This design was run with a modified .lib file in place of the original IHP SG13G2 PDK's. Gate delays, capacitances and power were changed (see the excerpt below), so these are not the results of the original IHP SG13G2. The PDK's .lef, .gds and wire RC files are unchanged.

### src/rtl/load_store_unit_if.sv
// Bundle of CPU request/response and data-memory port signals for the load/store unit.
// The slave modport is the load/store unit itself; the master modport is the
// surrounding environment (execute stage plus data memory).
interface load_store_unit_if;
    logic        Req;
    logic        IsStore;
    logic [1:0]  Size;
    logic        Signed;
    logic [31:0] ByteAddr;
    logic [31:0] StoreData;
    logic        Ready;
    logic        Done;
    logic        Fault;
    logic [31:0] LoadData;
    logic [31:0] MemAddress;
    logic [31:0] MemWriteData;
    logic        MemRead;
    logic        MemWrite;
    logic [31:0] MemReadData;

    modport slave (
        input  Req, IsStore, Size, Signed, ByteAddr, StoreData, MemReadData,
        output Ready, Done, Fault, LoadData, MemAddress, MemWriteData, MemRead, MemWrite
    );

    modport master (
        output Req, IsStore, Size, Signed, ByteAddr, StoreData, MemReadData,
        input  Ready, Done, Fault, LoadData, MemAddress, MemWriteData, MemRead, MemWrite
    );
endinterface

### src/rtl/load_store_unit.sv
// Load/store unit: one request at a time, byte address to word index conversion,
// read-modify-write for byte/halfword stores, extraction and extension for loads.
module load_store_unit #(
    parameter int MEM_WORDS = 32
) (
    input logic               Clk,
    input logic               Reset,
    load_store_unit_if.slave  bus
);

    localparam logic [31:0] MEM_WORDS_W = 32'(MEM_WORDS);

    typedef enum logic [2:0] {
        IDLE,
        READ,
        WAIT,
        WRITE,
        DONE
    } state_t;

    state_t      state;
    state_t      state_next;

    logic        is_store_q;
    logic [1:0]  size_q;
    logic        signed_q;
    logic [1:0]  offset_q;
    logic [15:0] store_data_q;
    logic        fault_q;
    logic [31:0] load_data_q;
    logic [31:0] mem_address_q;
    logic [31:0] mem_write_data_q;

    logic        req_fault;
    logic        accept;
    logic        word_store;
    logic [7:0]  rd_byte;
    logic [15:0] rd_half;
    logic [31:0] load_ext;
    logic [31:0] merged;

    assign accept     = (state == IDLE) && bus.Req;
    assign word_store = bus.IsStore && (bus.Size == 2'b10);

    // Classify the incoming request: illegal size, misalignment or out-of-range word.
    always_comb begin
        // NOTE: every variable assigned in always_comb gets a value first, so no path can infer a latch.
        req_fault = 1'b0;
        case (bus.Size)
            2'b01:   req_fault = bus.ByteAddr[0];
            2'b10:   req_fault = |bus.ByteAddr[1:0];
            2'b11:   req_fault = 1'b1;
            default: req_fault = 1'b0;
        endcase
        if ({2'b00, bus.ByteAddr[31:2]} >= MEM_WORDS_W) begin
            req_fault = 1'b1;
        end
    end

    // State register.
    always_ff @(posedge Clk) begin
        if (Reset) begin
            state <= IDLE;
        end else begin
            state <= state_next;
        end
    end

    // Next-state and Moore outputs; enables are decoded straight from the state.
    always_comb begin
        state_next   = state;
        bus.Ready    = 1'b0;
        bus.Done     = 1'b0;
        bus.Fault    = 1'b0;
        bus.MemRead  = 1'b0;
        bus.MemWrite = 1'b0;
        case (state)
            IDLE: begin
                bus.Ready = 1'b1;
                if (bus.Req) begin
                    if (req_fault) begin
                        state_next = DONE;
                    end else if (word_store) begin
                        state_next = WRITE;
                    end else begin
                        state_next = READ;
                    end
                end
            end
            READ: begin
                bus.MemRead = 1'b1;
                state_next  = WAIT;
            end
            WAIT: begin
                state_next = is_store_q ? WRITE : DONE;
            end
            WRITE: begin
                bus.MemWrite = 1'b1;
                state_next   = DONE;
            end
            DONE: begin
                bus.Done   = 1'b1;
                bus.Fault  = fault_q;
                state_next = IDLE;
            end
            default: state_next = IDLE;
        endcase
    end

    // Lane extraction with extension for loads, and lane merge for partial stores.
    always_comb begin
        case (offset_q)
            2'd0:    rd_byte = bus.MemReadData[7:0];
            2'd1:    rd_byte = bus.MemReadData[15:8];
            2'd2:    rd_byte = bus.MemReadData[23:16];
            default: rd_byte = bus.MemReadData[31:24];
        endcase
        rd_half = offset_q[1] ? bus.MemReadData[31:16] : bus.MemReadData[15:0];

        case (size_q)
            2'b00:   load_ext = {{24{signed_q & rd_byte[7]}}, rd_byte};
            2'b01:   load_ext = {{16{signed_q & rd_half[15]}}, rd_half};
            default: load_ext = bus.MemReadData;
        endcase

        merged = bus.MemReadData;
        if (size_q == 2'b00) begin
            case (offset_q)
                2'd0:    merged[7:0]   = store_data_q[7:0];
                2'd1:    merged[15:8]  = store_data_q[7:0];
                2'd2:    merged[23:16] = store_data_q[7:0];
                default: merged[31:24] = store_data_q[7:0];
            endcase
        end else if (offset_q[1]) begin
            merged[31:16] = store_data_q;
        end else begin
            merged[15:0] = store_data_q;
        end
    end

    // Request capture on accept, and result/merged-word capture while read data is valid.
    always_ff @(posedge Clk) begin
        if (Reset) begin
            is_store_q       <= 1'b0;
            size_q           <= 2'b00;
            signed_q         <= 1'b0;
            offset_q         <= 2'b00;
            store_data_q     <= 16'h0000;
            fault_q          <= 1'b0;
            load_data_q      <= 32'h0000_0000;
            mem_address_q    <= 32'h0000_0000;
            mem_write_data_q <= 32'h0000_0000;
        end else begin
            // NOTE: sequential state uses non-blocking assignments so every register samples pre-edge values.
            if (accept) begin
                is_store_q    <= bus.IsStore;
                size_q        <= bus.Size;
                signed_q      <= bus.Signed;
                offset_q      <= bus.ByteAddr[1:0];
                store_data_q  <= bus.StoreData[15:0];
                fault_q       <= req_fault;
                mem_address_q <= {2'b00, bus.ByteAddr[31:2]};
                if (!req_fault && word_store) begin
                    mem_write_data_q <= bus.StoreData;
                end
            end
            if (state == WAIT) begin
                if (is_store_q) begin
                    mem_write_data_q <= merged;
                end else begin
                    load_data_q <= load_ext;
                end
            end
        end
    end

    assign bus.LoadData     = load_data_q;
    assign bus.MemAddress   = mem_address_q;
    assign bus.MemWriteData = mem_write_data_q;

endmodule
### src/flat_wrapper.sv
// flat-port wrapper written by rule: the top's interface ports become plain ports
module load_store_unit_flat 
#(
    parameter int MEM_WORDS = 32
)
  (Clk, Reset, bus_Req, bus_IsStore, bus_Size, bus_Signed, bus_ByteAddr, bus_StoreData, bus_MemReadData, bus_Ready, bus_Done, bus_Fault, bus_LoadData, bus_MemAddress, bus_MemWriteData, bus_MemRead, bus_MemWrite);
  load_store_unit_if bus_i ();
  input logic Clk;
  input logic Reset;
  input wire logic [$bits(bus_i.Req)-1:0] bus_Req;
  input wire logic [$bits(bus_i.IsStore)-1:0] bus_IsStore;
  input wire logic [$bits(bus_i.Size)-1:0] bus_Size;
  input wire logic [$bits(bus_i.Signed)-1:0] bus_Signed;
  input wire logic [$bits(bus_i.ByteAddr)-1:0] bus_ByteAddr;
  input wire logic [$bits(bus_i.StoreData)-1:0] bus_StoreData;
  input wire logic [$bits(bus_i.MemReadData)-1:0] bus_MemReadData;
  output wire logic [$bits(bus_i.Ready)-1:0] bus_Ready;
  output wire logic [$bits(bus_i.Done)-1:0] bus_Done;
  output wire logic [$bits(bus_i.Fault)-1:0] bus_Fault;
  output wire logic [$bits(bus_i.LoadData)-1:0] bus_LoadData;
  output wire logic [$bits(bus_i.MemAddress)-1:0] bus_MemAddress;
  output wire logic [$bits(bus_i.MemWriteData)-1:0] bus_MemWriteData;
  output wire logic [$bits(bus_i.MemRead)-1:0] bus_MemRead;
  output wire logic [$bits(bus_i.MemWrite)-1:0] bus_MemWrite;
  assign bus_i.Req = bus_Req;
  assign bus_i.IsStore = bus_IsStore;
  assign bus_i.Size = bus_Size;
  assign bus_i.Signed = bus_Signed;
  assign bus_i.ByteAddr = bus_ByteAddr;
  assign bus_i.StoreData = bus_StoreData;
  assign bus_i.MemReadData = bus_MemReadData;
  assign bus_Ready = bus_i.Ready;
  assign bus_Done = bus_i.Done;
  assign bus_Fault = bus_i.Fault;
  assign bus_LoadData = bus_i.LoadData;
  assign bus_MemAddress = bus_i.MemAddress;
  assign bus_MemWriteData = bus_i.MemWriteData;
  assign bus_MemRead = bus_i.MemRead;
  assign bus_MemWrite = bus_i.MemWrite;
  load_store_unit #(.MEM_WORDS(MEM_WORDS)) u_core (.Clk(Clk), .Reset(Reset), .bus(bus_i));
endmodule
### config.mk
export PLATFORM = ihp-sg13g2
export DESIGN_NAME = load_store_unit_flat
export DESIGN_NICKNAME = d
export VERILOG_FILES = /design/src/rtl/load_store_unit_if.sv /design/src/rtl/load_store_unit.sv /design/src/flat_wrapper.sv
export SDC_FILE = /design/constraint.sdc
export NUM_CORES = 1
export LEC_CHECK = 0
export BUFFER_PORTS_ARGS = -buffer_cell sg13g2_buf_2
export CORE_MARGIN = 24
export CORE_UTILIZATION = 38
export CTS_BUF_LIST = sg13g2_buf_16
export DETAILED_ROUTE_END_ITERATION = 8
export LIB_FILES = /design/modified/sg13g2_stdcell_typ_1p20V_25C.lib
export PLACE_DENSITY_LB_ADDON = 0.15
export SLEW_MARGIN = 15
export SYNTH_ARGS = -nofsm -noshare
export SYNTH_HDL_FRONTEND = slang
export SYNTH_SLANG_ARGS = --single-unit
### constraint.sdc
create_clock -name Clk -period 3.2 [get_ports Clk]
set_input_delay 0 -clock Clk [delete_from_list [all_inputs] [get_ports Clk]]
set_output_delay 0 -clock Clk [all_outputs]
set_load 0.05 [all_outputs]
### ihp-sg13g2_excerpts/config.mk
# Some lines of ihp-sg13g2/config.mk
# A value set with ?= is a default, which the design's own settings replace.
export DONT_USE_CELLS += \
sg13g2_lgcp_1 \
sg13g2_sighold \
sg13g2_slgcp_1 \
sg13g2_dfrbp_2
export IO_PLACER_V ?= Metal2
export IO_PLACER_H ?= Metal3
export CORE_MARGIN ?= 17.5
export PLACE_DENSITY ?= 0.65
export MIN_ROUTING_LAYER    ?= Metal2
export MAX_ROUTING_LAYER    ?= Metal5
### ihp-sg13g2_excerpts/tech.lef
# Some lines of ihp-sg13g2/lef/sg13g2_tech.lef
LAYER Metal1
  TYPE ROUTING ;
  DIRECTION HORIZONTAL ;
  PITCH 0.42 ;
  WIDTH 0.16 ;
END Metal1
LAYER Metal2
  TYPE ROUTING ;
  DIRECTION VERTICAL ;
  PITCH 0.48 ;
  WIDTH 0.20 ;
END Metal2
LAYER Metal3
  TYPE ROUTING ;
  DIRECTION HORIZONTAL ;
  PITCH 0.42 ;
  WIDTH 0.20 ;
END Metal3
LAYER Metal4
  TYPE ROUTING ;
  DIRECTION VERTICAL ;
  PITCH 0.48 ;
  WIDTH 0.20 ;
END Metal4
LAYER Metal5
  TYPE ROUTING ;
  DIRECTION HORIZONTAL ;
  PITCH 0.42 ;
  WIDTH 0.20 ;
END Metal5
# Some lines of ihp-sg13g2/lef/sg13g2_stdcell.lef
SITE CoreSite
  CLASS CORE ;
  SIZE 0.48 BY 3.78 ;
END CoreSite
### ihp-sg13g2_excerpts/setRC.tcl
# Some lines of ihp-sg13g2/setRC.tcl
# Resistance in kohm and capacitance in pF, per um of wire. Final timing uses extracted values instead.
set_layer_rc -layer Metal2 -resistance 2.53519E-03 -capacitance 1.69121E-04
set_layer_rc -layer Metal3 -resistance 1.54329E-03 -capacitance 1.82832E-04
set_layer_rc -layer Metal4 -resistance 6.31424E-04 -capacitance 1.66454E-04
set_layer_rc -layer Metal5 -resistance 6.84051E-04 -capacitance 8.57431E-05
set_wire_rc -signal -resistance 2.07259E-03 -capacitance 1.73072E-04
set_wire_rc -clock -resistance 2.48603E-03 -capacitance 1.44812E-04
### ihp-sg13g2_excerpts/modified/cells.lib
/* modified .lib: these are not the original PDK's values */
/* Excerpt of the modified library that the flow read. Cells: for some kinds of gate, the type with
   the most instances after synthesis (run 1). It also covers part of the worst setup path after
   synthesis (run 1). Some of that path's arcs have their delay table, with only the index points
   near the path's slews and loads. Further tables are examples, with their first few index points
   only. Everything else is left out. */
/* /design/modified/sg13g2_stdcell_typ_1p20V_25C.lib (modified) */
library (sg13g2_stdcell_typ_1p20V_25C) {
  delay_model : table_lookup;
  capacitive_load_unit (1,pf);
  leakage_power_unit : "1pW";
  time_unit : "1ns";
  voltage_unit : "1V";
  input_threshold_pct_fall : 50;
  input_threshold_pct_rise : 50;
  nom_voltage : 1.2;
  output_threshold_pct_fall : 50;
  output_threshold_pct_rise : 50;
  slew_lower_threshold_pct_fall : 20;
  slew_lower_threshold_pct_rise : 20;
  slew_upper_threshold_pct_fall : 80;
  slew_upper_threshold_pct_rise : 80;
  power_lut_template (POWER_7x7ds1) {
    variable_1 : input_transition_time;
    variable_2 : total_output_net_capacitance;
  }
  lu_table_template (TIMING_DELAY_7x7ds1) {
    variable_1 : input_net_transition;
    variable_2 : total_output_net_capacitance;
  }
  power_lut_template (passive_POWER_7x1ds1) {
    variable_1 : input_transition_time;
  }
  cell (sg13g2_a21oi_1) {
    area : 9.072;
    cell_leakage_power : 111.043;
    pin (Y) {
      direction : "output";
      function : "!((A1*A2)+B1)";
      max_capacitance : 0.3;
      timing () {
        related_pin : "A1";
        timing_sense : negative_unate;
        timing_type : combinational;
        cell_rise (TIMING_DELAY_7x7ds1) {
          index_1 ("0.0186, 0.0966");
          index_2 ("0.001, 0.0234");
          values ( \
            "0.0455029, 0.173342", \
            "0.0704684, 0.204827" \
          );
        }
      }
      internal_power () {
        related_pin : "B1";
        rise_power (POWER_7x7ds1) {
          index_1 ("0.0186, 0.0966, 0.174");
          index_2 ("0.001, 0.0234");
          values ( \
            "0.00257959, 0.00309428", \
            "0.00251122, 0.00280801", \
            "0.00268836, 0.00271996" \
          );
        }
      }
    }
    pin (A1) {
      direction : "input";
      capacitance : 0.00382768;
    }
    pin (A2) {
      direction : "input";
      capacitance : 0.00387285;
    }
    pin (B1) {
      direction : "input";
      capacitance : 0.00365543;
    }
  }
  cell (sg13g2_and2_1) {
    area : 9.072;
    cell_leakage_power : 200.911;
    pin (X) {
      direction : "output";
      function : "(A*B)";
      max_capacitance : 0.3;
      timing () {
        related_pin : "B";
        timing_sense : positive_unate;
        timing_type : combinational;
        cell_rise (TIMING_DELAY_7x7ds1) {
          index_1 ("0.3294, 0.6408, 1.263");
          index_2 ("0.039, 0.0648");
          values ( \
            "0.359423, 0.454829", \
            "0.424462, 0.51976", \
            "0.516769, 0.611956" \
          );
        }
      }
    }
    pin (A) {
      direction : "input";
      capacitance : 0.00320363;
    }
    pin (B) {
      direction : "input";
      capacitance : 0.00319551;
    }
  }
  cell (sg13g2_buf_1) {
    area : 7.2576;
    cell_leakage_power : 89.3568;
    pin (X) {
      direction : "output";
      function : "A";
      max_capacitance : 0.3;
      timing () {
        related_pin : "A";
        timing_sense : positive_unate;
        timing_type : combinational;
        cell_rise (TIMING_DELAY_7x7ds1) {
          index_1 ("0.0186, 0.0966, 0.174");
          index_2 ("0.001, 0.0234");
          values ( \
            "0.0467188, 0.108396", \
            "0.0779958, 0.140274", \
            "0.0975607, 0.160532" \
          );
        }
      }
    }
    pin (A) {
      direction : "input";
      capacitance : 0.00194652;
    }
  }
  cell (sg13g2_dfrbpq_1) {
    area : 48.9888;
    cell_leakage_power : 658.566;
    pin (Q) {
      direction : "output";
      function : "IQ";
      max_capacitance : 0.3;
      timing () {
        related_pin : "CLK";
        timing_sense : non_unate;
        timing_type : rising_edge;
        cell_rise (TIMING_DELAY_7x7ds1) {
          index_1 ("0.0186, 0.0966");
          index_2 ("0.001, 0.0234, 0.039");
          values ( \
            "0.165691, 0.234849, 0.280764", \
            "0.205516, 0.275284, 0.321322" \
          );
        }
      }
    }
    pin (CLK) {
      direction : "input";
      capacitance : 0.00307434;
      internal_power () {
        rise_power (passive_POWER_7x1ds1) {
          index_1 ("0.0186, 0.0966, 0.174");
          values ( \
            "0.010384, 0.0100209, 0.0100457" \
          );
        }
      }
    }
    pin (D) {
      direction : "input";
      capacitance : 0.00157578;
    }
    pin (RESET_B) {
      direction : "input";
      capacitance : 0.00564619;
    }
    ff (IQ,IQN) {
      clear : "RESET_B'";
      clocked_on : "CLK";
      next_state : "D";
    }
  }
  cell (sg13g2_inv_1) {
    area : 5.4432;
    cell_leakage_power : 72.4537;
    pin (Y) {
      direction : "output";
      function : "!(A)";
      max_capacitance : 0.3;
      timing () {
        related_pin : "A";
        timing_sense : negative_unate;
        timing_type : combinational;
        cell_fall (TIMING_DELAY_7x7ds1) {
          index_1 ("0.0186, 0.0966");
          index_2 ("0.001, 0.0234");
          values ( \
            "0.0200826, 0.0728697", \
            "0.040081, 0.119028" \
          );
        }
      }
    }
    pin (A) {
      direction : "input";
      capacitance : 0.00255203;
    }
  }
  cell (sg13g2_mux2_1) {
    area : 18.144;
    cell_leakage_power : 246.339;
    pin (X) {
      direction : "output";
      function : "(!S*A0)+(S*A1)";
      max_capacitance : 0.3;
      timing () {
        related_pin : "A0";
        timing_sense : positive_unate;
        timing_type : combinational;
        cell_rise (TIMING_DELAY_7x7ds1) {
          index_1 ("0.0186, 0.0966");
          index_2 ("0.001, 0.0234");
          values ( \
            "0.0793178, 0.150218", \
            "0.114972, 0.186207" \
          );
        }
      }
    }
    pin (A0) {
      direction : "input";
      capacitance : 0.00241908;
    }
    pin (A1) {
      direction : "input";
      capacitance : 0.00250961;
    }
    pin (S) {
      direction : "input";
      capacitance : 0.00439377;
    }
  }
  cell (sg13g2_nand2_1) {
    area : 7.2576;
    cell_leakage_power : 73.121;
    pin (Y) {
      direction : "output";
      function : "!(A*B)";
      max_capacitance : 0.3;
      timing () {
        related_pin : "A";
        timing_sense : negative_unate;
        timing_type : combinational;
        cell_rise (TIMING_DELAY_7x7ds1) {
          index_1 ("0.0186, 0.0966");
          index_2 ("0.001, 0.0234, 0.039");
          values ( \
            "0.0268072, 0.102495, 0.153513", \
            "0.0515726, 0.152825, 0.205663" \
          );
        }
      }
      internal_power () {
        related_pin : "B";
        rise_power (POWER_7x7ds1) {
          index_1 ("0.0186, 0.0966");
          index_2 ("0.001, 0.0234");
          values ( \
            "0.00201406, 0.00216639", \
            "0.00185655, 0.00202584" \
          );
        }
      }
    }
    pin (A) {
      direction : "input";
      capacitance : 0.00268391;
    }
    pin (B) {
      direction : "input";
      capacitance : 0.00276965;
    }
  }
  cell (sg13g2_nor3_1) {
    area : 9.072;
    cell_leakage_power : 120.757;
    pin (Y) {
      direction : "output";
      function : "!(A+B+C)";
      max_capacitance : 0.3;
      timing () {
        related_pin : "A";
        timing_sense : negative_unate;
        timing_type : combinational;
        cell_rise (TIMING_DELAY_7x7ds1) {
          index_1 ("0.0186, 0.0966");
          index_2 ("0.039, 0.0648");
          values ( \
            "0.535785, 0.828788", \
            "0.571938, 0.865968" \
          );
        }
      }
    }
    pin (A) {
      direction : "input";
      capacitance : 0.00295076;
    }
    pin (B) {
      direction : "input";
      capacitance : 0.00296181;
    }
    pin (C) {
      direction : "input";
      capacitance : 0.00284078;
    }
  }
  cell (sg13g2_o21ai_1) {
    area : 9.072;
    cell_leakage_power : 139.304;
    pin (Y) {
      direction : "output";
      function : "!((A1+A2)*B1)";
      max_capacitance : 0.3;
      timing () {
        related_pin : "A1";
        timing_sense : negative_unate;
        timing_type : combinational;
        cell_rise (TIMING_DELAY_7x7ds1) {
          index_1 ("0.0186, 0.0966, 0.174");
          index_2 ("0.001, 0.0234");
          values ( \
            "0.107615, 0.360039", \
            "0.153511, 0.412212", \
            "0.183353, 0.456862" \
          );
        }
      }
    }
    pin (A1) {
      direction : "input";
      capacitance : 0.00357384;
    }
    pin (A2) {
      direction : "input";
      capacitance : 0.00354104;
    }
    pin (B1) {
      direction : "input";
      capacitance : 0.00340221;
    }
  }
  cell (sg13g2_or3_1) {
    area : 12.7008;
    cell_leakage_power : 168.254;
    pin (X) {
      direction : "output";
      function : "(A+B+C)";
      max_capacitance : 0.3;
      timing () {
        related_pin : "A";
        timing_sense : positive_unate;
        timing_type : combinational;
        cell_rise (TIMING_DELAY_7x7ds1) {
          index_1 ("0.0186, 0.0966");
          index_2 ("0.001, 0.0234");
          values ( \
            "0.08586, 0.175822", \
            "0.140238, 0.230724" \
          );
        }
      }
    }
    pin (A) {
      direction : "input";
      capacitance : 0.00215321;
    }
    pin (B) {
      direction : "input";
      capacitance : 0.00209793;
    }
    pin (C) {
      direction : "input";
      capacitance : 0.00199456;
    }
  }
  cell (sg13g2_tiehi) {
    area : 7.2576;
    cell_leakage_power : 57.4854;
    pin (L_HI) {
      direction : "output";
      function : "1";
    }
  }
}
(results with the modified .lib)
# Cells and area after synthesis (run 1), for the excerpt's cell types
[synth_cells_by_type]
columns = ["cell_type", "n", "total_area_um2"]
rows = [
  ["a21oi_1", 137, 1242.9],
  ["nand2_1", 129, 936.2],
  ["dfrbpq_1", 120, 5878.7],
  ["o21ai_1", 95, 861.8],
  ["inv_1", 79, 430.0],
  ["buf_1", 57, 413.7],
  ["nor3_1", 34, 308.4],
  ["mux2_1", 24, 435.5],
  ["and2_1", 13, 117.9],
  ["or3_1", 3, 38.1],
  ["tiehi", 1, 7.3],
  ["other types (20)", 138, 1629.2],
  ["all cells", 830, 12299.7],
]

# Slew, load and delay along the worst setup path after synthesis (run 1)
# No wires, ideal clock.
[synth_launch]
path_type = "reg-to-output"
launch_clk_at_ns = 0.0000
[synth_arcs]
columns = ["cell_type", "pins", "edge_in_out", "input_transition_ns", "load_pF", "cell_delay_ns", "t_out_ns"]
rows = [
  ["dfrbpq_1", "CLK to Q", "rise to rise", 0.0000, 0.0127, 0.1923, 0.1923],
  ["inv_1", "A to Y", "rise to fall", 0.0659, 0.0030, 0.0383, 0.2306],
  ["nor3_1", "A to Y", "fall to rise", 0.0252, 0.0533, 0.7009, 0.9315],
  ["and2_1", "B to X", "rise to rise", 0.8882, 0.0500, 0.5018, 1.4333],
]
[synth_capture]
t_arrival_ns = 1.4333
required_time_ns = 3.2000
setup_slack_ns = 1.7667

(results with the modified .lib)
==> results.md, run 1 <==
- Pin count of the biggest net entering global routing: 17
- Sequential cell area: 5880 sq um
- Max Cap Viol: 0
- Clock share of power: 56.2%
- Layout Cell Area excl Fill: 18,500 sq um
- Number of failing setup endpoints in the final timing report: 0
- Overall die area: 51,900 sq um
- Fraction of the yosys area taken by sequential cells: 47.8%
- FF+latch count, synth: 120
- Yosys warns: 1
- Number of max-slew violations in the final report: 0
- Routed length on Metal4: 705 microns
- Worst Tran Pin Value: 708 ps
- Top cells by area, synth: dfrbpq_1 (48%), a21oi_1 (10%), nand2_1 (7.6%), o21ai_1 (7.0%), a22oi_1 (4.5%)
- Via/cell ratio: 5.50
- Total track usage: 9.36%
- Insertion delay to the later sink of the worst-skew pair: 260 ps
- Vias after detailed routing: 7,152
- Final worst path period share: 65.6%
- Power density cells: 301 nW/um^2
- Remaining number of nets flagged by the antenna check after routing: 0
- CTS tree: built
- WL/cell: 28.4 microns
- Gate power share: 8.3%
- Uppermost signal routing layer after detailed routing: Metal4
- Portion of synthesized cell area occupied by the leading cell type: 47.8%
- Worst Path Required: 3290 ps
- Max FO, Critical Path: 7
- DRC violations left: 0
- Unrepaired setup endpoints after global routing: no
- Cell area after technology mapping: 12,300 sq um
- Count of mapped cells out of synthesis: 830
- Worst-case vdd ir drop: 0.0118 V
- Tap cell instance count: 0
- PortBufs: 201
- Diodes inserted: 0
- Final HPWL DP: 28.7 mm
- Total wire length: 37.0 mm
- 1st-pass router iterations: 4
- Die Width: 228 microns
- Slowest cell on the critical path: nor3_1
- Total CTS buffers: 49
- Total negative slack for setup checks: 0 ps
- Layout filler cell count: 1,705
- Class of the worst hold path: in2reg
- CTS sink count: 120
- Buffer depth of the longest clock path: 3
- Number of top-level design ports: 204
- Wire length of the first global-routing pass: 54.4 mm
- Fraction of power spent switching nets: 17.2%
- Dominant cell type by area after synthesis: dfrbpq_1
- Mean instance size in the synthesized netlist: 14.8 sq um
- Nets@finish: 1,397
- Max incr delay on CP: 580 ps
- Max transition margin: 71.8%
- Global-route congestion overflow total: 0
- Worst path arrival time: 2190 ps
- Sequential fraction of design power: 35.5%
- Area growth, synth to finish: 50.4%
- Number of setup buffers added after CTS: 0
- Number of placement rows: 46
- Area after detailed placement: 14,900 sq um
- CTS HTree Levels: 5
- Type of the setup path with the least slack: in2reg
- Antenna violations before repair: 0
- Maximum operating frequency: 0.476 GHz
- Violated checks: fanout limit
- WL Metal2: 19.5 mm
- Core region area: 31,200 sq um
- Max-fanout violation count: 1
- Die Y: 228 microns
- Clock Root Buffer: buf_16
- Fraction of final layout cells sized beyond drive strength 1: 19.6%
- Critical path cell sequence: dlygate4sd3_1, buf_2, nor4_1, nand3_1, nor3_1, a21oi_1, a221oi_1
- Setup clock skew after layout: 5.00 ps
- Area of combinational cells with multiple inputs: 5280 sq um
- Starting Density: 39.4%
- Distinct cells, synth: 31
- Clock-pin transition on the worst setup and hold timing paths: 20 ps
- Status: finished, violations left
- Internal Pwr Total: 4.61 mW
- Net Sw Power: 0.957 mW
- DR iter-0 viols: 337
- Metal3 routed wirelength: 16.8 mm
- Endpoint kind of the worst setup timing path: register
- Min Clock Period, post-route: 2100 ps
- Via count of the first global-routing pass: 7,456
- Worst Setup Start Kind: primary input
- Static leakage power: 916 nW
- Count of final hold-check violations: 0
- GP Congestion: 0.573
timing repair:
| action | in CTS | in global routing |
|---|---|---|
| resized for setup | 0 | 0 |
| hold endpoints to repair | 79 | 0 |
| hold buffers | 79 | 0 |
| endpoints found under the setup margin | 0 | 0 |
power by group through the flow:
stage | combinational [mW] | clock (mW) | sequential [mW]
global placement | 0.386 | 0 | 1.99
global route | 0.497 | 3.24 | 1.98
CTS | 0.454 | 3.15 | 1.98
finish | 0.460 | 3.13 | 1.98
floorplan | 0.210 | 0 | 2.02
detailed placement | 0.388 | 0 | 1.99
metal layers:
layer,vias to the layer above,GRT usage (%)
Metal3,140,15.0
Metal4,0,0.0169
Metal5,-,0
Metal1,3756,-
Metal2,3256,23.3
state kept, by name, indices dropped and copies added (netlist names), 2 cells and up:
name                     cells
u_core.bus.LoadData         32
u_core.bus.MemWriteData     32
u_core.bus.MemAddress       30
u_core.store_data_q         16
u_core.state                 3
u_core.offset_q              2
u_core.size_q                2
stage by stage:
stage	setup slack, ps	hold WS (ps)	cells	total power [mW]	util (%)
finish	1100	45.3	1300	5.57	59.3
detailed placement	1220	183	1164	2.38	47.9
global route	889	22.1	1300	5.71	59.3
global placement	1250	175	1164	2.38	47.9
floorplan	1770	75.9	950	2.23	-
CTS	1130	15.7	1300	5.58	59.3
cell usage after synthesis:
| cell | count |
|---|---|
| a21oi_1 | 137 |
| a21oi_2 | 1 |
| a221oi_1 | 10 |
| a22oi_1 | 51 |
| and2_1 | 13 |
| buf_1 | 57 |
| buf_16 | 2 |
| buf_2 | 12 |
| buf_4 | 6 |
| dfrbpq_1 | 120 |
| inv_1 | 79 |
| mux2_1 | 24 |
| mux4_1 | 3 |
| nand2_1 | 129 |
| nand2b_1 | 8 |
| nand3_1 | 5 |
| nand3b_1 | 4 |
| nand4_1 | 1 |
| nor2_1 | 9 |
| nor2_2 | 2 |
| nor2b_1 | 13 |
| nor3_1 | 34 |
| nor3_2 | 1 |
| nor4_1 | 4 |
| nor4_2 | 1 |
| o21ai_1 | 95 |
| or2_1 | 3 |
| or3_1 | 3 |
| or4_1 | 1 |
| tiehi | 1 |
| tielo | 1 |
cells in the final DEF (no fill, tap or decap), types with 2 or more instances in the layout:
| master | instances |
|---|---|
| nand2_1 | 129 |
| a21oi_1 | 137 |
| nor2_2 | 2 |
| and2_1 | 13 |
| a22oi_1 | 51 |
| buf_1 | 90 |
| mux4_1 | 3 |
| or2_1 | 3 |
| nor2_1 | 9 |
| dlygate4sd3_1 | 79 |
| nor4_1 | 4 |
| tielo | 2 |
| nand3b_1 | 4 |
| nand2b_1 | 8 |
| buf_16 | 49 |
| buf_2 | 201 |
| dfrbpq_1 | 120 |
| tiehi | 120 |
| mux2_1 | 24 |
| nand3_1 | 5 |
| o21ai_1 | 95 |
| nor3_1 | 34 |
| or3_1 | 3 |
| inv_1 | 87 |
| a221oi_1 | 10 |
| nor2b_1 | 13 |
logic make-up after synthesis:
| family | count (synthesis) | share of synthesized area (%) |
|---|---|---|
| AO/OA/AOI/OAI | 294 | 22.9 |
| buffers and inverters | 156 | 9.19 |
| flip-flops | 120 | 47.8 |
| multiplexers | 27 | 4.47 |
| other | 2 | 0.118 |
| AND/OR/NAND/NOR | 231 | 15.5 |
final timing paths:
path,start,to,slack [ps],cells after the start
hold reg to reg,u_core.bus.MemAddress[4],u_core.bus.MemAddress[4],310,2
setup / recovery,bus_ByteAddr[16],u_core.bus.MemWriteData[21],1100,7
hold / removal,bus_MemReadData[4],u_core.bus.LoadData[4],50,3
setup reg to reg,u_core.state[0],u_core.bus.MemWriteData[21],1280,8
critical path: cells and delay by family:
kind / cells / cell delay, ps
AO/OA/AOI/OAI: 2 / 660
buffers and inverters: 2 / 430
AND/OR/NAND/NOR: 3 / 1090
cell type report:
class                      instances  area share [%]
timing repair buffer             370            20.4
clock buffer                      49            12.0
clock inverter                     8           0.235
tie                              122            4.78
multi-input combinational        552            28.5
sequential                       120            31.8
inverter                          79            2.32
(Power assumes the default switching activity.)
==> run 2: changes to the inputs <==
Clock period 3.2 ns to 1.9 ns, I/O delays scaled along.
(results with the modified .lib)
==> run 2 against run 1 <==
Effect of this change:
- the run still ends with fanout limit unresolved
- sequential share of layout area down 0.38 points
- non-clock buffer count up 24
- clock-buffer cell count unchanged
- critical path type unchanged
- largest power group unchanged
==> results.md, run 2 (synthesized netlist as in run 1, its figures left out) <==
- CTS tree: built
- Remaining number of nets flagged by the antenna check after routing: 0 (unchanged)
- Count of final hold-check violations: 0 (unchanged)
- Total wire length: 37.2 mm (+0.68%)
- Max Cap Viol: 0 (unchanged)
- Worst Path Required: 2020 ps (-1270 ps)
- Layout filler cell count: 1,648 (-3.3%)
- Most common cell after layout, fill and taps aside: buf_2
- Wire length of the first global-routing pass: 54.4 mm (about the same)
- Sequential fraction of design power: 35.5% (about the same)
- Core region area: 31,200 sq um (unchanged)
- Critical R2R Launch: u_core.state[2]
- GP Congestion: 0.565 (-1.4%)
- Nets@finish: 1,421 (+1.7%)
- Pin count of the biggest net entering global routing: 17 (unchanged)
- Crit Reg-Reg Endpoint: u_core.bus.MemWriteData[19]
- Via/cell ratio: 5.52 (+0.34%)
- Static leakage power: 913 nW (-0.42%)
- DRC violations left: 0 (unchanged)
- Number of placement rows: 46 (unchanged)
- Tap cell instance count: 0 (unchanged)
- Area growth, synth to finish: 52.3%
- Clock Root Buffer: buf_16
- Violated checks: fanout limit
- Top library cells by usage in the layout, fill and taps aside: buf_2 (209), a21oi_1 (137), nand2_1 (129), dfrbpq_1 (120), tiehi (120)
- Die Width: 228 microns (unchanged)
- Buffer depth of the longest clock path: 3 (unchanged)
- Global-route congestion overflow total: 0 (unchanged)
- Setup crit end: u_core.bus.MemWriteData[0]
- Internal Pwr Total: 7.78 mW (+69%)
- Worst Setup Start Kind: primary input
- Via count of the first global-routing pass: 7,493 (+0.50%)
- Worst Tran Pin Value: 487 ps (-221 ps)
- Fraction of power spent switching nets: 17.2% (+0.032 points)
- Min Clock Period, post-route: 1770 ps
- Number of setup buffers added after CTS: 0 (unchanged)
- CTS HTree Levels: 5 (unchanged)
- Worst path arrival time: 1890 ps (-300 ps)
- Total CTS buffers: 49 (unchanged)
- Total negative slack for setup checks: 0 ps (unchanged)
- Worst-case vdd ir drop: 0.00999 V (-15%)
- Count of cells resized by post-cts repair: 0 (unchanged)
- Die Y: 228 microns (unchanged)
- Endpoint kind of the worst setup timing path: register
- Sequential cell area: 5880 sq um (unchanged)
- Vias after detailed routing: 7,309 (+2.2%)
- Fraction of final layout cells sized beyond drive strength 1: 19.9% (+0.25 points)
- DR iter-0 viols: 368 (+9.2%)
- Area of combinational cells with multiple inputs: 5280 sq um (unchanged)
- PortBufs: 201 (unchanged)
- Starting Density: 39.4% (unchanged)
- Number of buffers inserted for hold repair after clock tree synthesis: 77 (-2.5%)
- Post-Place Worst Slack: 197 ps (-1020 ps)
- Diodes inserted: 0 (unchanged)
- Unrepaired setup endpoints after global routing: no
- Worst reg-to-reg path cell count: 7 (-1)
- Clock-pin transition on the worst setup and hold timing paths: 20 ps (about the same)
- Type of the setup path with the least slack: in2reg
- Max FO, Critical Path: 7 (unchanged)
- Antenna violations before repair: 0 (unchanged)
- CTS sink count: 120 (unchanged)
- Clock share of power: 56.2% (about the same)
- Final worst path period share: 93.2%
- Status: finished, violations left
- Setup clock skew after layout: 17.2 ps (+12.2 ps)
- Final HPWL DP: 29.0 mm (+0.75%)
- Worst path setup slack after routing: 130 ps (-970 ps)
- Overall die area: 51,900 sq um (unchanged)
- Net Sw Power: 1.62 mW (+69%)
- Gate power share: 8.3% (about the same)
- Number of failing setup endpoints in the final timing report: 0 (unchanged)
- Power density cells: 502 nW/um^2 (+67%)
- Origin of the worst setup path: bus_ByteAddr[16]
- Total track usage: 9.38% (+0.017 points)
- Insertion delay to the later sink of the worst-skew pair: 260 ps (about the same)
- Class of the worst hold path: in2reg
- Number of max-slew violations in the final report: 0 (unchanged)
- Maximum operating frequency: 0.565 GHz
- WL/cell: 28.1 microns (-1.1%)
- Max transition margin: 80.6% (+8.8 points)
- 1st-pass router iterations: 4 (unchanged)
- Number of top-level design ports: 204 (unchanged)
- Max-fanout violation count: 1 (unchanged)
- Flop2flop setup slack: 180 ps (-1100 ps)
==> run 2: cell types whose count changed in the layout (fill, tap and decap cells not counted) <==
cell / delta
dlygate4sd3_1: +4
buf_2: +8
buf_1: +12
==> run 2: how the worst min path moves through the flow <==
stage,from,endpoint,slack (ps),cells past startpoint
global route,bus_MemReadData[11],u_core.bus.LoadData[11],4,3
floorplan,bus_Req,u_core.fault_q,80,1
global placement,bus_Req,u_core.fault_q,170,2
finish,bus_MemReadData[11],u_core.bus.LoadData[11],30,3
CTS,bus_MemReadData[21],u_core.bus.LoadData[21],0.9,3
detailed placement,bus_Req,u_core.fault_q,180,2
==> run 2: area by class of cell <==
type / count / area share [%]
Multi-Input combinational cell: 552 / 28.2
Clock inverter: 8 / 0.232
Clock buffer: 49 / 11.9
Inverter: 79 / 2.30
Tie cell: 122 / 4.73
Timing Repair Buffer: 394 / 21.3
Sequential cell: 120 / 31.4
==> run 2: per-stage QoR <==
step / cell area [sq um] / cells / util, % / hold WS (ps) / power [mW]
global route: 18700 / 1324 / 60.0 / 4.42 / 9.64
global placement: 15100 / 1184 / 48.4 / 172 / 4.01
floorplan: 13200 / 950 / - / 75.9 / 3.76
finish: 18700 / 1324 / 60.0 / 32.5 / 9.40
detailed placement: 15100 / 1184 / 48.4 / 184 / 4.01
CTS: 18600 / 1318 / 59.7 / 0.861 / 9.41
==> run 2: critical path, cell delays in order <==
cell	delay (ps)
dlygate4sd3_1	340
buf_2	80
nor4_1	280
nand3_1	220
or3_1	340
buf_1	150
buf_1	160
o21ai_1	220
a21oi_1	100
==> run 2: power groups by stage <==
stage | logic [mW] | registers [mW] | clock network (mW)
2_1_floorplan | 0.354 | 3.40 | 0
3_3_place_gp | 0.655 | 3.35 | 0
3_5_place_dp | 0.656 | 3.36 | 0
4_1_cts | 0.765 | 3.34 | 5.31
5_1_grt | 0.848 | 3.34 | 5.45
6_report | 0.782 | 3.34 | 5.28
==> run 2: routing by layer <==
layer / wire, microns / vias up / GRT usage [%]
Metal1: - / 3802 / -
Metal2: 19200 / 3326 / 22.9
Metal3: 17000 / 179 / 15.4
Metal4: 1020 / 2 / 0
Metal5: 10 / - / 0
==> run 3: changes to the inputs <==
Settings changed: CELL_PAD_IN_SITES_DETAIL_PLACEMENT from default to 1, CELL_PAD_IN_SITES_GLOBAL_PLACEMENT from default to 2, CORE_UTILIZATION 38 to 30.
(results with the modified .lib)
==> run 3 against run 2 <==
Effect of this change:
- the run still ends with fanout limit unresolved
- clock-buffer cell count stayed put
- die area is 21% higher
- global-route usage is 0.75 points lower
- routed wire length is 9.9% higher
- core utilization is 13 points lower
- critical path depth is 1 higher
- register-to-register slack better by 50 ps
- critical path type unchanged
- maximum frequency is 2.5% higher
- via count is 3.4% lower
- final cell count is 0.30% lower
==> results.md, run 3 (synthesized netlist as in run 1, its figures left out) <==
- Remaining number of nets flagged by the antenna check after routing: 0 (unchanged)
- Antenna violations before repair: 0 (unchanged)
- CTS HTree Levels: 5 (unchanged)
- Global-route congestion overflow total: 0 (unchanged)
- Wire length of the first global-routing pass: 60.2 mm (+11%)
- Layout filler cell count: 2,758 (+67%)
- Die Width: 250 microns (+9.9%)
- Class of the worst hold path: in2reg
- CTS sink count: 120 (unchanged)
- Type of the setup path with the least slack: in2reg
- GR Layer Usage Metal2: 21.0% (-1.9 points)
- Total negative slack for setup checks: 0 ps (unchanged)
- Max transition margin: 84.0% (+3.4 points)
- Diodes inserted: 0 (unchanged)
- Fraction of final layout cells sized beyond drive strength 1: 20.2% (+0.36 points)
- CTS tree: built
- Most common cell after layout, fill and taps aside: buf_2
- Number of placement rows: 52 (+13%)
- Number of top-level design ports: 204 (unchanged)
- Tap cell instance count: 0 (unchanged)
- Insertion delay to the later sink of the worst-skew pair: 260 ps (about the same)
- Hold wc startpoint: bus_MemReadData[14]
- Number of max-slew violations in the final report: 0 (unchanged)
- Final HPWL DP: 32.6 mm (+12%)
- Total wire length: 40.9 mm (+9.9%)
- Endpoint kind of the worst setup timing path: register
- Violated checks: fanout limit
- Metal3 GRT Util: 14.3% (-1.1 points)
- Pin count of the biggest net entering global routing: 17 (unchanged)
- Worst Hold Depth: 3 (unchanged)
- Worst path setup slack after routing: 172 ps (+42.4 ps)
- Maximum operating frequency: 0.579 GHz (+2.5%)
- Overall die area: 62,700 sq um (+21%)
- Worst path arrival time: 1850 ps (-40 ps)
- Max incr delay on CP: 370 ps (+30 ps)
- Worst Tran Pin Value: 401 ps (-85.7 ps)
- Max FO, Critical Path: 7 (unchanged)
- Starting Density: 31.0% (-8.4 points)
- Area growth, synth to finish: 51.9%
- Total CTS buffers: 49 (unchanged)
- Die Y: 250 microns (+9.9%)
- Slowest cell on the critical path: dlygate4sd3_1
- Critical R2R Launch: u_core.state[2]
- Static leakage power: 1320 nW (+44%)
- Worst Path Required: 2020 ps (about the same)
- Worst-case vdd ir drop: 0.0101 V (+1.1%)
- Most used routing layer in global routing: Metal2
- Total track usage: 8.64% (-0.75 points)
- Status: finished, violations left
- 1st-pass router iterations: 4 (unchanged)
- Core region area: 39,700 sq um (+27%)
- Post-Place Worst Slack: 214 ps (+16.5 ps)
- Max-fanout violation count: 1 (unchanged)
- Max Cap Viol: 0 (unchanged)
- Vias after detailed routing: 7,060 (-3.4%)
- Count of final hold-check violations: 0 (unchanged)
- Final worst path period share: 90.9% (-2.2 points)
- Min-Delay Endpoint: u_core.bus.LoadData[14]
- Min Clock Period, post-route: 1730 ps (-42.4 ps)
- Worst reg-to-reg path cell count: 7 (unchanged)
- Clock Root Buffer: buf_16
- Nets@finish: 1,417 (-0.28%)
- Buffer depth of the longest clock path: 3 (unchanged)
- Crit Reg-Reg Endpoint: u_core.bus.MemWriteData[19]
- Metal4 Use GR: 0% (unchanged)
- Worst Setup Start Kind: primary input
- Power density cells: 506 nW/um^2 (+0.79%)
- DRC violations left: 0 (unchanged)
- Clock-pin transition on the worst setup and hold timing paths: 20 ps (about the same)
- Top library cells by usage in the layout, fill and taps aside: buf_2 (212), a21oi_1 (137), nand2_1 (129), dfrbpq_1 (120), tiehi (120)
- PortBufs: 201 (unchanged)
- GP Congestion: 0.550 (-2.6%)
- WL/cell: 31.0 microns (+10%)
- Number of failing setup endpoints in the final timing report: 0 (unchanged)
- Unrepaired setup endpoints after global routing: no
- Flop2flop setup slack: 230 ps (+50 ps)
- Setup clock skew after layout: 7.53 ps (-9.68 ps)
- Via/cell ratio: 5.35 (-3.1%)
- Via count of the first global-routing pass: 7,836 (+4.6%)
- DR iter-0 viols: 273 (-26%)
- Critical path cell sequence: dlygate4sd3_1, buf_2, nor4_1, buf_1, nand2_1, or3_2, buf_2, buf_1, o21ai_1, a21oi_1
## run 3: per-layer routing
| metal | routed length [microns] | part of all wire, % | up-vias |
|---|---|---|---|
| Metal1 | - | - | 3791 |
| Metal2 | 22000 | 54 | 3224 |
| Metal3 | 18700 | 46 | 45 |
| Metal4 | 186 | 0.45 | 0 |
| Metal5 | 0 | 0 | - |
## run 3: what timing repair did
item,4_1_cts,5_1_grt
hold endpoints to repair,81,0
resized for setup,0,1
setup endpoints to repair,0,3
setup buffers,0,0
hold buffers,81,0
## run 3: layout make-up
type / instances / area, sq um / share of cell area [%]
clock buffer: 49 / 2220 / 11.9
sequential: 120 / 5880 / 31.5
timing repair buffer: 390 / 3950 / 21.1
inverter: 79 / 430 / 2.30
multi-input combinational: 552 / 5280 / 28.2
clock inverter: 8 / 43.5 / 0.233
tie: 122 / 885 / 4.74
## run 3: worst max-delay path by stage
| stage | from | to | slack [ps] | cells past startpoint |
|---|---|---|---|---|
| after floorplan | u_core.state[2] | bus_Fault | 470 | 3 |
| after global placement | bus_ByteAddr[27] | u_core.bus.MemWriteData[1] | 240 | 9 |
| after detailed placement | bus_ByteAddr[27] | u_core.bus.MemWriteData[0] | 210 | 9 |
| after CTS | bus_ByteAddr[27] | u_core.bus.MemWriteData[0] | 150 | 10 |
| after global routing | bus_ByteAddr[9] | u_core.bus.MemWriteData[26] | 30 | 10 |
| final | bus_ByteAddr[9] | u_core.bus.MemWriteData[0] | 170 | 10 |
## run 3: stage by stage
stage	power, mW	utilization (%)	cell area (sq um)	hold WS [ps]	instances
after global placement	4.03	38.0	15100	173	1182
after detailed placement	4.04	38.0	15100	171	1182
after floorplan	3.76	-	13200	75.9	950
after global routing	9.70	47.1	18700	49.3	1320
after CTS	9.48	47.0	18700	17.3	1320
final	9.45	47.1	18700	48.2	1320
## run 3: critical path: cells and delay by family
family	cells	cell delay [ps]
buffers and inverters	5	820
AND/OR/NAND/NOR	3	750
AO/OA/AOI/OAI	2	270
## run 3: power breakdown
part / internal (mW) / total, mW / switching [mW]
combinational: 0.352 / 0.800 / 0.447
sequential: 3.30 / 3.33 / 0.0291
clock: 4.12 / 5.32 / 1.20
total: 7.78 / 9.45 / 1.67
